### config.mk
export PLATFORM = asap7
export DESIGN_NAME = prog_loader_arb
export DESIGN_NICKNAME = d
export VERILOG_FILES = /design/src/rtl/prog_loader_arb_pkg.sv /design/src/rtl/prog_loader_arb_mem_port_mux.sv /design/src/rtl/prog_loader_arb.sv
export SDC_FILE = /design/constraint.sdc
export NUM_CORES = 1
export LEC_CHECK = 0
export BUFFER_PORTS_ARGS = -buffer_cell BUFx2_ASAP7_75t_R
export CELL_PAD_IN_SITES_DETAIL_PLACEMENT = 2
export CELL_PAD_IN_SITES_GLOBAL_PLACEMENT = 2
export CORE_ASPECT_RATIO = 1.25
export CORE_MARGIN = 1
export CORE_UTILIZATION = 31
export CORNER = BC
export CTS_CLUSTER_DIAMETER = 20
export DETAILED_ROUTE_END_ITERATION = 8
export PLACE_DENSITY_LB_ADDON = 0.1
export SETUP_SLACK_MARGIN = 50.0
export SLEW_MARGIN = 15
export SYNTH_ARGS = -nofsm -noshare
export SYNTH_HDL_FRONTEND = slang
export SYNTH_HIERARCHICAL = 1
export SYNTH_MINIMUM_KEEP_SIZE = 0
export SYNTH_SLANG_ARGS = --single-unit
### constraint.sdc
# times in ps, capacitances in fF
create_clock -name clock -period 230 [get_ports clock]
set_clock_uncertainty 15 [all_clocks]
set_input_delay 11.5 -clock clock [delete_from_list [all_inputs] [get_ports clock]]
set_output_delay 11.5 -clock clock [all_outputs]
set_load 2 [all_outputs]
### src/rtl/prog_loader_arb_pkg.sv
// Shared definitions for the boot loader / memory arbiter and the accumulator CPU.
package prog_loader_arb_pkg;

    localparam int DEF_AW    = 5;
    localparam int DEF_DW    = 8;
    localparam int DEF_DEPTH = 1 << DEF_AW;

    typedef enum logic [1:0] {
        ST_IDLE   = 2'd0,
        ST_LOAD   = 2'd1,
        ST_RUN    = 2'd2,
        ST_HALTED = 2'd3
    } pl_state_t;

    typedef enum logic [1:0] {
        OWN_NONE   = 2'd0,
        OWN_LOADER = 2'd1,
        OWN_CPU_RW = 2'd2,
        OWN_CPU_RO = 2'd3
    } mem_owner_t;

    // The memory owner depends on the state alone, so two masters can never collide.
    function automatic mem_owner_t owner_of(input pl_state_t st);
        mem_owner_t own;
        case (st)
            ST_LOAD:   own = OWN_LOADER;
            ST_RUN:    own = OWN_CPU_RW;
            ST_HALTED: own = OWN_CPU_RO;
            default:   own = OWN_NONE;
        endcase
        return own;
    endfunction

endpackage

### src/rtl/prog_loader_arb_mem_port_mux.sv
// Combinational owner select for the single shared memory port.
module prog_loader_arb_mem_port_mux
    import prog_loader_arb_pkg::*;
#(
    parameter int AW = DEF_AW,
    parameter int DW = DEF_DW
) (
    input  mem_owner_t      owner,
    input  logic [AW-1:0]   ld_addr,
    input  logic [DW-1:0]   ld_data,
    input  logic            ld_we,
    input  logic [AW-1:0]   cpu_addr,
    input  logic            cpu_we,
    input  logic [DW-1:0]   cpu_wdata,
    output logic [AW-1:0]   mem_addr,
    output logic            mem_we,
    output logic [DW-1:0]   mem_wdata
);

    always_comb begin
        mem_addr  = '0;
        mem_we    = 1'b0;
        mem_wdata = '0;
        case (owner)
            OWN_LOADER: begin
                mem_addr  = ld_addr;
                mem_we    = ld_we;
                mem_wdata = ld_data;
            end
            OWN_CPU_RW: begin
                mem_addr  = cpu_addr;
                mem_we    = cpu_we;
                mem_wdata = cpu_wdata;
            end
            // Halted CPU keeps the address path for inspection but cannot write.
            OWN_CPU_RO: begin
                mem_addr  = cpu_addr;
                mem_wdata = cpu_wdata;
            end
            default: begin
                mem_addr  = '0;
                mem_we    = 1'b0;
                mem_wdata = '0;
            end
        endcase
    end

endmodule

### src/rtl/prog_loader_arb.sv
// Boot loader and memory arbiter: streams a program image into memory, then runs and parks the CPU.
//   state  | meaning
//   IDLE   | CPU held in reset, memory port idle, waiting for ld_start
//   LOAD   | loader owns memory, one byte per accepted handshake
//   RUN    | CPU released and owns memory
//   HALTED | CPU stopped but visible; restart or reload from here
module prog_loader_arb
    import prog_loader_arb_pkg::*;
#(
    parameter int AW    = DEF_AW,
    parameter int DW    = DEF_DW,
    parameter int DEPTH = DEF_DEPTH
) (
    input  logic            clock,
    input  logic            reset,
    input  logic            ld_start,
    input  logic            ld_valid,
    input  logic [DW-1:0]   ld_data,
    input  logic            ld_last,
    output logic            ld_ready,
    input  logic            restart,
    input  logic            cpu_halt,
    input  logic [AW-1:0]   cpu_addr,
    input  logic            cpu_we,
    input  logic [DW-1:0]   cpu_wdata,
    output logic [AW-1:0]   mem_addr,
    output logic            mem_we,
    output logic [DW-1:0]   mem_wdata,
    output logic            cpu_rst_n,
    output logic            cpu_run,
    output logic [AW:0]     img_len,
    output logic            ovf,
    output logic [1:0]      state
);

    localparam logic [AW:0] LAST_IDX = (AW+1)'(DEPTH - 1);

    pl_state_t   st;
    logic [AW:0] cnt;
    logic        rst_pend;
    logic        xfer;
    logic        final_xfer;

    assign xfer       = ld_valid && ld_ready;
    assign final_xfer = xfer && (ld_last || (cnt == LAST_IDX));
    assign state      = st;

    always_ff @(posedge clock or negedge reset) begin
        if (!reset) begin
            st        <= ST_IDLE;
            cnt       <= '0;
            img_len   <= '0;
            ovf       <= 1'b0;
            cpu_rst_n <= 1'b0;
            cpu_run   <= 1'b0;
            ld_ready  <= 1'b0;
            rst_pend  <= 1'b0;
        end else begin
            case (st)
                ST_IDLE: begin
                    if (ld_start) begin
                        st       <= ST_LOAD;
                        cnt      <= '0;
                        img_len  <= '0;
                        ovf      <= 1'b0;
                        ld_ready <= 1'b1;
                    end
                end
                ST_LOAD: begin
                    if (xfer) begin
                        cnt <= cnt + 1'b1;
                    end
                    // Reaching the last word without ld_last means the image was cut short.
                    if (final_xfer) begin
                        st        <= ST_RUN;
                        img_len   <= cnt + 1'b1;
                        ovf       <= !ld_last;
                        ld_ready  <= 1'b0;
                        cpu_rst_n <= 1'b1;
                        cpu_run   <= 1'b1;
                    end
                end
                ST_RUN: begin
                    if (cpu_halt) begin
                        st      <= ST_HALTED;
                        cpu_run <= 1'b0;
                    end
                end
                ST_HALTED: begin
                    if (rst_pend) begin
                        st        <= ST_RUN;
                        rst_pend  <= 1'b0;
                        cpu_rst_n <= 1'b1;
                        cpu_run   <= 1'b1;
                    end else if (ld_start) begin
                        st        <= ST_LOAD;
                        cnt       <= '0;
                        img_len   <= '0;
                        ovf       <= 1'b0;
                        ld_ready  <= 1'b1;
                        cpu_rst_n <= 1'b0;
                    end else if (restart) begin
                        // One reset cycle for the CPU while still parked, then run.
                        rst_pend  <= 1'b1;
                        cpu_rst_n <= 1'b0;
                    end
                end
                default: st <= ST_IDLE;
            endcase
        end
    end

    prog_loader_arb_mem_port_mux #(
        .AW (AW),
        .DW (DW)
    ) u_mux (
        .owner     (owner_of(st)),
        .ld_addr   (cnt[AW-1:0]),
        .ld_data   (ld_data),
        .ld_we     (xfer),
        .cpu_addr  (cpu_addr),
        .cpu_we    (cpu_we),
        .cpu_wdata (cpu_wdata),
        .mem_addr  (mem_addr),
        .mem_we    (mem_we),
        .mem_wdata (mem_wdata)
    );

endmodule

==> results of run 1 <==
stage by stage:
step / area [um^2] / total power (W) / setup WS [ps] / hold slack, ps
after floorplan: 20.0 / 0.000691 / 20.9 / -20.4
after global placement: 25.8 / 0.000826 / 28.5 / 6.31
after detailed placement: 25.8 / 0.000832 / 24.6 / 6.40
after CTS: 29.8 / 0.00104 / 31.7 / 0.502
after global routing: 30.3 / 0.00110 / 25.3 / -0.716
final: 30.3 / 0.00106 / 31.4 / -0.197
power by group:
part	switching (W)	total, W	leakage, nW	internal (W)
clock	0.0000463	0.0000671	0.196	0.0000208
combinational	0.000360	0.000779	15.0	0.000419
sequential	0.0000328	0.000212	2.10	0.000179
worst max-delay path by stage:
stage / from / endpoint / depth (start not counted) / slack [ps]
after floorplan: cnt[1] / cpu_rst_n / 6 / 21
after global routing: state[1] / mem_wdata[0] / 6 / 25
after CTS: state[1] / mem_addr[3] / 6 / 32
after detailed placement: state[1] / img_len[0] / 5 / 25
after global placement: state[1] / img_len[3] / 5 / 28
final: state[0] / img_len[0] / 6 / 31
layer usage:
metal | wire length, um | GRT usage (%) | up-vias
M6 | 0 | 0 | 0
M5 | 45 | 2.99 | 0
M7 | 0 | 0 | -
M2 | 194 | 14.5 | 1007
M3 | 346 | 19.5 | 87
M1 | - | - | 705
M4 | 30 | 1.75 | 47
logic make-up (layout without fill, tap and decap cells):
logic type / count (synthesis) / after routing / synth area share, %
xor+xnor: 3 / 3 / 2.54
simple gates: 31 / 32 / 15.6
flops: 19 / 19 / 38.0
compound gates: 57 / 57 / 33.8
other cells: 1 / 19 / 0.231
buf+inv: 32 / 127 / 9.77
final cells by class:
class                   count  area [um^2]  area share, %
multi-input cells          92         10.5           34.6
repair buffers             99         8.44           27.8
flip-flops and latches     19         7.20           23.8
well taps                  64         1.87           6.16
inverters                  24         1.18           3.90
tie cells                  19        0.831           2.74
clock buffers               3        0.219          0.722
clock inverters             1       0.0875          0.289
registers in the layout, summed over array words and instances, names as in the netlist:
register / count
state: 2
ld_ready: 1
cpu_run: 1
cnt: 6
ovf: 1
rst_pend: 1
img_len: 6
cpu_rst_n: 1
worst min-delay path, stage by stage:
cell    delay [ps]
BUFx2           10
BUFx2           13
AND2x2          14
AO32x1          16
Yosys cell counts, types with 2 or more instances:
cell / n
OAI21x1: 3
NOR2x1: 3
AND3x1: 2
AO32x1: 4
XNOR2x2: 3
AOI21x1: 3
OA211x2: 2
OR2x2: 5
BUFx2: 4
DFFASRHQNx1: 19
AO22x1: 4
AND2x2: 5
AO22x2: 9
BUFx3: 2
OR4x1: 3
INVx2: 3
OA21x2: 14
INVx1: 21
AO21x1: 15
BUFx6f: 2
OAI22x1: 3
OR3x1: 2
NAND2x1: 6
what timing repair did:
item                                    in CTS  in global routing
cloned                                       2                  0
endpoints found under the setup margin      33                 33
pin swaps                                   24                  9
setup buffers                               17                  4
resized for setup                           31                  6
hold endpoints to repair                    25                  0
hold buffers                                12                  0
cells in the final DEF, fill, tap and decap left out, types with 2 or more instances in the layout:
master,instances
AND2x2,5
BUFx6f,6
AO32x1,4
INVx2,2
AO22x2,12
OR3x1,2
BUFx2,55
AO21x1,15
OAI21x1,3
NAND2x1,4
NOR2x1,2
OR2x2,5
AOI21x1,3
INVx1,20
OA21x2,14
OAI22x1,3
NAND2x2,2
NOR2x2,3
OR4x1,2
TIEHIx1,19
DFFASRHQNx1,19
XNOR2x2,3
BUFx3,39
OA211x2,2
==> metrics.txt, run 1 <==
status=finished with violations; H-tree depth=1; worst-skew pair later-pin latency=37 ps; slowest CP cell=DFFASRHQNx1; Core Footprint=60.2 um^2; CTS tree=done; CP Capture Type=flip-flop; VDD IR-drop max=approximately 5 mV; failing checks=hold timing; PD cells=34,900 nW/um^2; Yosys reg bits=19; Leakage=17.3 nW; Die H=10.7 um; reg-to-reg slack, setup=roughly 31 ps; share of layout cells above drive strength 1=about three fifths; Period minus WS final=199 ps; site row count=32; WS Path Type=reg -> reg; starting utilization of the core area=31.5%; n_diodes=0; # Max-Cap Violations=0; Reg-to-Reg Start=state[0]; Slew Viols, Final=0; number of buffers added on ports=54; final WL=just over 600 um; Max transition margin=between 70 and 80%; Avg Cell Area, Syn=~0.13 um^2; vias post-DR=roughly 1.8k; setup TNS=0 ps; # IOs=55; top-area cell type share of the netlist area=38.0%; HPWL after DPL=442 um; ys flop type=DFFASRHQNx1; DR pass1 iterations=2; Die Area=just under 100 um^2; largest fanout on the critical path=4; DR WL/cell=1.92 um; Finished Core Util=50.4%; CP arrival=roughly 220 ps; hold endpoint=cnt[1]; Synth Instances=approximately 140; clk sinks=19; Critical Path, Cell by Cell=BUFx3, OR4x2, BUFx6f, AO32x1, AO21x1, OA21x2; area leader, netlist=DFFASRHQNx1; fmax=5040 MHz; clk slew on worst S/H paths=around 28 ps; CTS max path bufs=2; sequential share of the synthesized area=38.0%; final count of negative-setup-slack endpoints=0; Layout Nets=287; final hold slack=-0.197 ps; largest net degree at the start of global routing=20; final std cells w/o fill=321; die width=8.99 um; DP Cell Count=282; Syn. warnings=33; Fill cells=approximately 430; Syn Std Cell Area=19.0 um^2; RePlAce Congestion=0.511; Synth area leaders=DFFASRHQNx1 38%, OA21x2 7.5%, AO21x1 6.9%; asr flop ratio synth=100%; Area Growth Syn to Fin=59.9%; Tcrit/Tclk final=86.3%; final hold violation count=1; clock buffer count from CTS=3; Top delay family on crit path=compound AO/OA/AOI/OAI gates; Starting DRT DRC Count=10; clk root buf=BUFx2; Distinct cells, synth=29; total track usage=8.10%; HP Start=ld_valid; RSZ-0062 raised after global routing=true; reg-to-reg endpoint=img_len[0]; Buf/Inv on CP=2; Worst Tran Pin Value=64.4 ps; hold crit path type=in -> reg; WHS Path Cells=4; grt ovf=0; vias in the first global route=1,960; Startpoint Class=flip-flop; Crit path largest cell delay=50 ps; DRC=0; FF-to-FF path depth=6; post-DR vias/cell=5.75; first-pass GRT wire length=957 um; Crit path required time=around 250 ps; Final ANT Viol Nets=0
Power figures use the tool's default switching activity.
==> run 2: changes to the inputs <==
--- a/config.mk
+++ b/config.mk
@@ -14,6 +14,7 @@
 export CORNER = BC
 export CTS_CLUSTER_DIAMETER = 20
 export DETAILED_ROUTE_END_ITERATION = 8
+export HOLD_SLACK_MARGIN = 15.0
 export PLACE_DENSITY_LB_ADDON = 0.1
 export SETUP_SLACK_MARGIN = 50.0
 export SLEW_MARGIN = 15
==> metrics.txt, run 2 (synthesized netlist as in run 1, its figures left out) <==
status=finished, final reports clean; Worst Tran Pin Value=66.4 ps (+2.05 ps); Leakage=18.0 nW (+4.1%); DR WL/cell=1.91 um (-0.38%); H-tree depth=1 (unchanged); CTS tree=done; site row count=32 (unchanged); setup TNS=0 ps (unchanged); DR WL M3=355 um (+2.6%); starting utilization of the core area=31.5% (unchanged); Area Growth Syn to Fin=63.8%; CP Capture Type=flip-flop; DRC=0 (unchanged); die width=8.99 um (unchanged); hold crit path type=in -> reg; reg-to-reg endpoint=img_len[0]; post-DR vias/cell=5.67 (-1.3%); Final ANT Viol Nets=0 (unchanged); fmax=4960 MHz (-1.6%); clock buffer count from CTS=3 (unchanged); RePlAce Congestion=0.511 (unchanged); total track usage=8.05% (-0.046 points); reg-to-reg slack, setup=28 ps (-3 ps); Critical path destination=img_len[0]; final count of negative-setup-slack endpoints=0 (unchanged); Layout Nets=295 (+2.8%); share of layout cells above drive strength 1=62.3% (+1.2 points); most frequent cells in the layout=62 x BUFx2, 39 x BUFx3, 20 x INVx1; grt ovf=0 (unchanged); DR pass1 iterations=3 (+1); Core Footprint=60.2 um^2 (unchanged); first-pass GRT wire length=959 um (+0.21%); HPWL after DPL=442 um (unchanged); vias in the first global route=2,017 (+2.9%); FF-to-FF path depth=7 (+1); wl on M2=202 um (+4.1%); Starting DRT DRC Count=25 (+15); CTS max path bufs=2 (unchanged); largest fanout on the critical path=4 (unchanged); # IOs=55 (unchanged); CP arrival=222 ps (+3 ps); # Max-Cap Violations=0 (unchanged); RSZ-0062 raised after global routing=true; VDD IR-drop max=6.76 mV (+37%); final WL=630 um (+2.1%); PD cells=34,600 nW/um^2 (-0.88%); Startpoint Class=flip-flop; clk sinks=19 (unchanged); Slew Viols, Final=0 (unchanged); Die H=10.7 um (unchanged); Reg-to-Reg Start=state[1]; Tcrit/Tclk final=87.7% (+1.4 points); vias post-DR=1,867 (+1.1%); Die Area=96.6 um^2 (unchanged); commonest non-fill, non-tap cell in the layout=BUFx2; Crit path required time=250 ps (about the same); M4 WL=24 um (-20%); largest net degree at the start of global routing=20 (unchanged); worst-skew pair later-pin latency=36 ps (about the same); Period minus WS final=202 ps (+3.24 ps); final hold violation count=0 (-1); number of buffers added on ports=54 (unchanged); clk slew on worst S/H paths=29 ps (about the same); Max transition margin=79.2% (-0.64 points); n_diodes=0 (unchanged); final hold slack=15.9 ps (+16.1 ps); clk root buf=BUFx2; WS Path Type=reg -> reg; Worst setup startpoint=state[1]
## run 2: cell type report
class	instances	area (um^2)
Clock buffer	3	0.219
Sequential cell	19	7.20
Fill cell	435	29.1
Clock inverter	1	0.0875
Tap cell	64	1.87
Tie cell	19	0.831
Timing Repair Buffer	107	9.10
Multi-Input combinational cell	92	10.6
Inverter	24	1.18
## run 2: metrics by stage
step	std cells	util (%)	worst slack (ps)	power (W)	instance area (um^2)
after floorplan	161	-	20.9	0.000691	20.0
after global placement	282	42.9	28.5	0.000826	25.8
after detailed placement	282	42.9	24.6	0.000832	25.8
after CTS	324	50.4	31.7	0.00105	30.3
after global routing	329	51.6	26.1	0.00111	31.1
final	329	51.6	28.2	0.00107	31.1
## run 2: critical path: stages, from the launching register on
cell,delay (ps)
DFFASRHQNx1,47
BUFx3,18
INVx6,6
OR4x2,35
BUFx6f,16
AO32x1,29
AO21x1,20
OA21x2,13
## run 2: layer usage
metal / vias up / share of wire [%] / global-route usage, %
M7: - / 0 / 0
M6: 0 / 0 / 0
M5: 0 / 7.5 / 3.08
M4: 46 / 3.8 / 1.75
M3: 79 / 56 / 19.1
M2: 1021 / 32 / 14.7
M1: 721 / - / -
## run 2: worst min path at each step
stage / endpoint / from / cells after the start / slack (ps)
after floorplan: cnt[0] / reset / 0 / -20
after global placement: img_len[3] / reset / 1 / 6
after detailed placement: img_len[3] / reset / 1 / 6
after CTS: cpu_run / ld_valid / 6 / 15
after global routing: ovf / ld_last / 6 / 15
final: cpu_run / ld_valid / 6 / 16
## run 2: repair_timing
action,4_1_cts,5_1_grt
resized for setup,31,9
endpoints found under the setup margin,33,33
setup buffers,17,5
pin swaps,24,16
hold buffers,19,0
cloned,2,0
hold endpoints to repair,32,0
## run 2: where the power goes
| group | switching (W) | leakage, nW | total [W] | internal [W] |
|---|---|---|---|---|
| Sequential | 0.0000330 | 2.10 | 0.000212 | 0.000179 |
| Combinational | 0.000364 | 15.7 | 0.000795 | 0.000431 |
| Clock | 0.0000464 | 0.196 | 0.0000673 | 0.0000208 |
| Total | 0.000443 | 18.0 | 0.00107 | 0.000631 |
==> run 3: changes to the inputs <==
--- a/config.mk
+++ b/config.mk
@@ -8,12 +8,12 @@
 export BUFFER_PORTS_ARGS = -buffer_cell BUFx2_ASAP7_75t_R
 export CELL_PAD_IN_SITES_DETAIL_PLACEMENT = 2
 export CELL_PAD_IN_SITES_GLOBAL_PLACEMENT = 2
-export CORE_ASPECT_RATIO = 1.25
 export CORE_MARGIN = 1
 export CORE_UTILIZATION = 31
 export CORNER = BC
 export CTS_CLUSTER_DIAMETER = 20
 export DETAILED_ROUTE_END_ITERATION = 8
+export GPL_TIMING_DRIVEN = 0
 export HOLD_SLACK_MARGIN = 15.0
 export PLACE_DENSITY_LB_ADDON = 0.1
 export SETUP_SLACK_MARGIN = 50.0
==> metrics.txt, run 3 (synthesized netlist as in run 1, its figures left out) <==
worst setup margin=23.1 ps (-5.04 ps); slowest CP cell=DFFASRHQNx1; Place WS=8.25 ps (-16.4 ps); final count of negative-setup-slack endpoints=0 (unchanged); H-tree depth=1 (unchanged); Leakage=17.9 nW (-0.62%); clk slew on worst S/H paths=29 ps (about the same); most frequent cells in the layout=62 x BUFx2, 28 x BUFx3, 20 x INVx1; Crit path required time=240 ps (-11 ps); HPWL after DPL=436 um (-1.3%); Slew Viols, Final=0 (unchanged); RePlAce Congestion=0.571 (+12%); fmax=4830 MHz (-2.4%); Final Cell Area=31.2 um^2 (+0.38%); n_diodes=0 (unchanged); Starting DRT DRC Count=13 (-48%); worst-skew pair later-pin latency=36 ps (about the same); largest net degree at the start of global routing=20 (unchanged); CTS max path bufs=2 (unchanged); DR WL M3=352 um (-0.85%); wl on M2=243 um (+20%); Core Footprint=58.8 um^2 (-2.3%); Final ANT Viol Nets=0 (unchanged); DRC=0 (unchanged); DR pass1 iterations=3 (unchanged); post-DR vias/cell=6.03 (+6.2%); FF-to-FF path depth=6 (-1); VDD IR-drop max=6.28 mV (-7.2%); M4 WL=72 um (+200%); vias in the first global route=1,930 (-4.3%); CTS tree=done; die width=9.82 um (+9.2%); CP arrival=217 ps (-6 ps); hold crit path type=in -> reg; Startpoint Class=flip-flop; # Max-Cap Violations=0 (unchanged); Buf/Inv on CP=2 (-1); Critical Path, Cell by Cell=BUFx3, OR5x1, OA21x2, OR3x2, AO32x1, INVx2; vias post-DR=1,917 (+2.7%); final WL=679 um (+7.8%); grt ovf=0 (unchanged); WHS Path Cells=6 (unchanged); status=finished, final reports clean; reg-to-reg endpoint=cpu_rst_n; commonest non-fill, non-tap cell in the layout=BUFx2; site row count=28 (-13%); Max transition margin=79.6% (+0.33 points); clock buffer count from CTS=3 (unchanged); HP Start=ld_last; Area Growth Syn to Fin=64.5%; Finished Core Util=53.0% (+1.4 points); final hold slack=17.2 ps (+1.25 ps); reg-to-reg slack, setup=23 ps (-5 ps); post-placement cell area=25.5 um^2 (-1.2%); clk sinks=19 (unchanged); setup TNS=0 ps (unchanged); Reg-to-Reg Start=cnt[1]; PD cells=36,500 nW/um^2 (+5.4%); WS Path Type=reg -> reg; first-pass GRT wire length=979 um (+2.1%); Worst Tran Pin Value=65.4 ps (-1.07 ps); # IOs=55 (unchanged); share of layout cells above drive strength 1=61.8% (-0.43 points); DR WL/cell=2.14 um (+12%); Layout Nets=292 (-1.0%); largest fanout on the critical path=4 (unchanged); Crit path largest cell delay=42 ps (-5 ps); starting utilization of the core area=32.2% (+0.75 points); final hold violation count=0 (unchanged); total track usage=7.94% (-0.11 points); CP Capture Type=flip-flop; hold endpoint=ovf; number of buffers added on ports=54 (unchanged); Period minus WS final=207 ps (+5.04 ps); Tcrit/Tclk final=89.9% (+2.2 points); Top delay family on crit path=simple AND/OR/NAND/NOR gates; RSZ-0062 raised after global routing=true; clk root buf=BUFx2; Die Area=96.4 um^2 (-0.19%); Die H=9.82 um (-8.6%)
[run 3: per-stage QoR]
stage	power [W]	std cells
floorplan	0.000691	161
global placement	0.000828	271
detailed placement	0.000841	271
CTS	0.00105	311
global route	0.00117	318
finish	0.00114	318
[run 3: routing by layer]
metal / GRT usage, % / share of wire [%] / vias up
M2: 15.2 / 36 / 1077
M5: 1.26 / 1.5 / 0
M6: 0 / 0 / 0
M1: - / - / 715
M4: 4.62 / 11 / 13
M7: 0 / 0 / -
M3: 17.3 / 52 / 112
[run 3: worst max path at each step]
stage / startpoint / endpoint / slack [ps] / cells past startpoint
2_1_floorplan: cnt[1] / cpu_rst_n / 21 / 6
3_3_place_gp: cnt[4] / cpu_rst_n / 10 / 5
3_5_place_dp: cnt[4] / cpu_rst_n / 8 / 5
4_1_cts: cnt[3] / cpu_rst_n / 20 / 5
5_1_grt: cnt[1] / state[1] / 18 / 6
6_report: cnt[1] / cpu_rst_n / 23 / 6
[run 3: final cells by class]
class | count | area, um^2
tie cells | 19 | 0.831
multi-input cells | 91 | 10.4
fillers | 432 | 27.6
repair buffers | 97 | 8.40
well taps | 56 | 1.63
flip-flops and latches | 19 | 7.20
plain buffers | 8 | 1.17
inverters | 24 | 1.25
clock buffers | 4 | 0.292
[run 3: worst reg2reg max path: cells and delay by family (launching register included)]
family	cells	stage delay (ps)
and+or+nand+nor	2	68
AOI/OAI and AO/OA	2	49
DFF	1	42
buffers and inverters	2	23
[run 3: what timing repair did]
action	in CTS	in global routing
gates cloned	1	0
hold endpoints to repair	28	0
pin swaps	17	12
setup buffers	15	7
resized for setup	38	17
hold buffers	20	0
setup endpoints to repair	32	33
[run 3: power by group]
part	switching (W)	total, W	internal (W)
clock	0.0000434	0.0000668	0.0000234
combinational	0.000384	0.000856	0.000473
sequential	0.0000347	0.000214	0.000179
total	0.000462	0.00114	0.000675
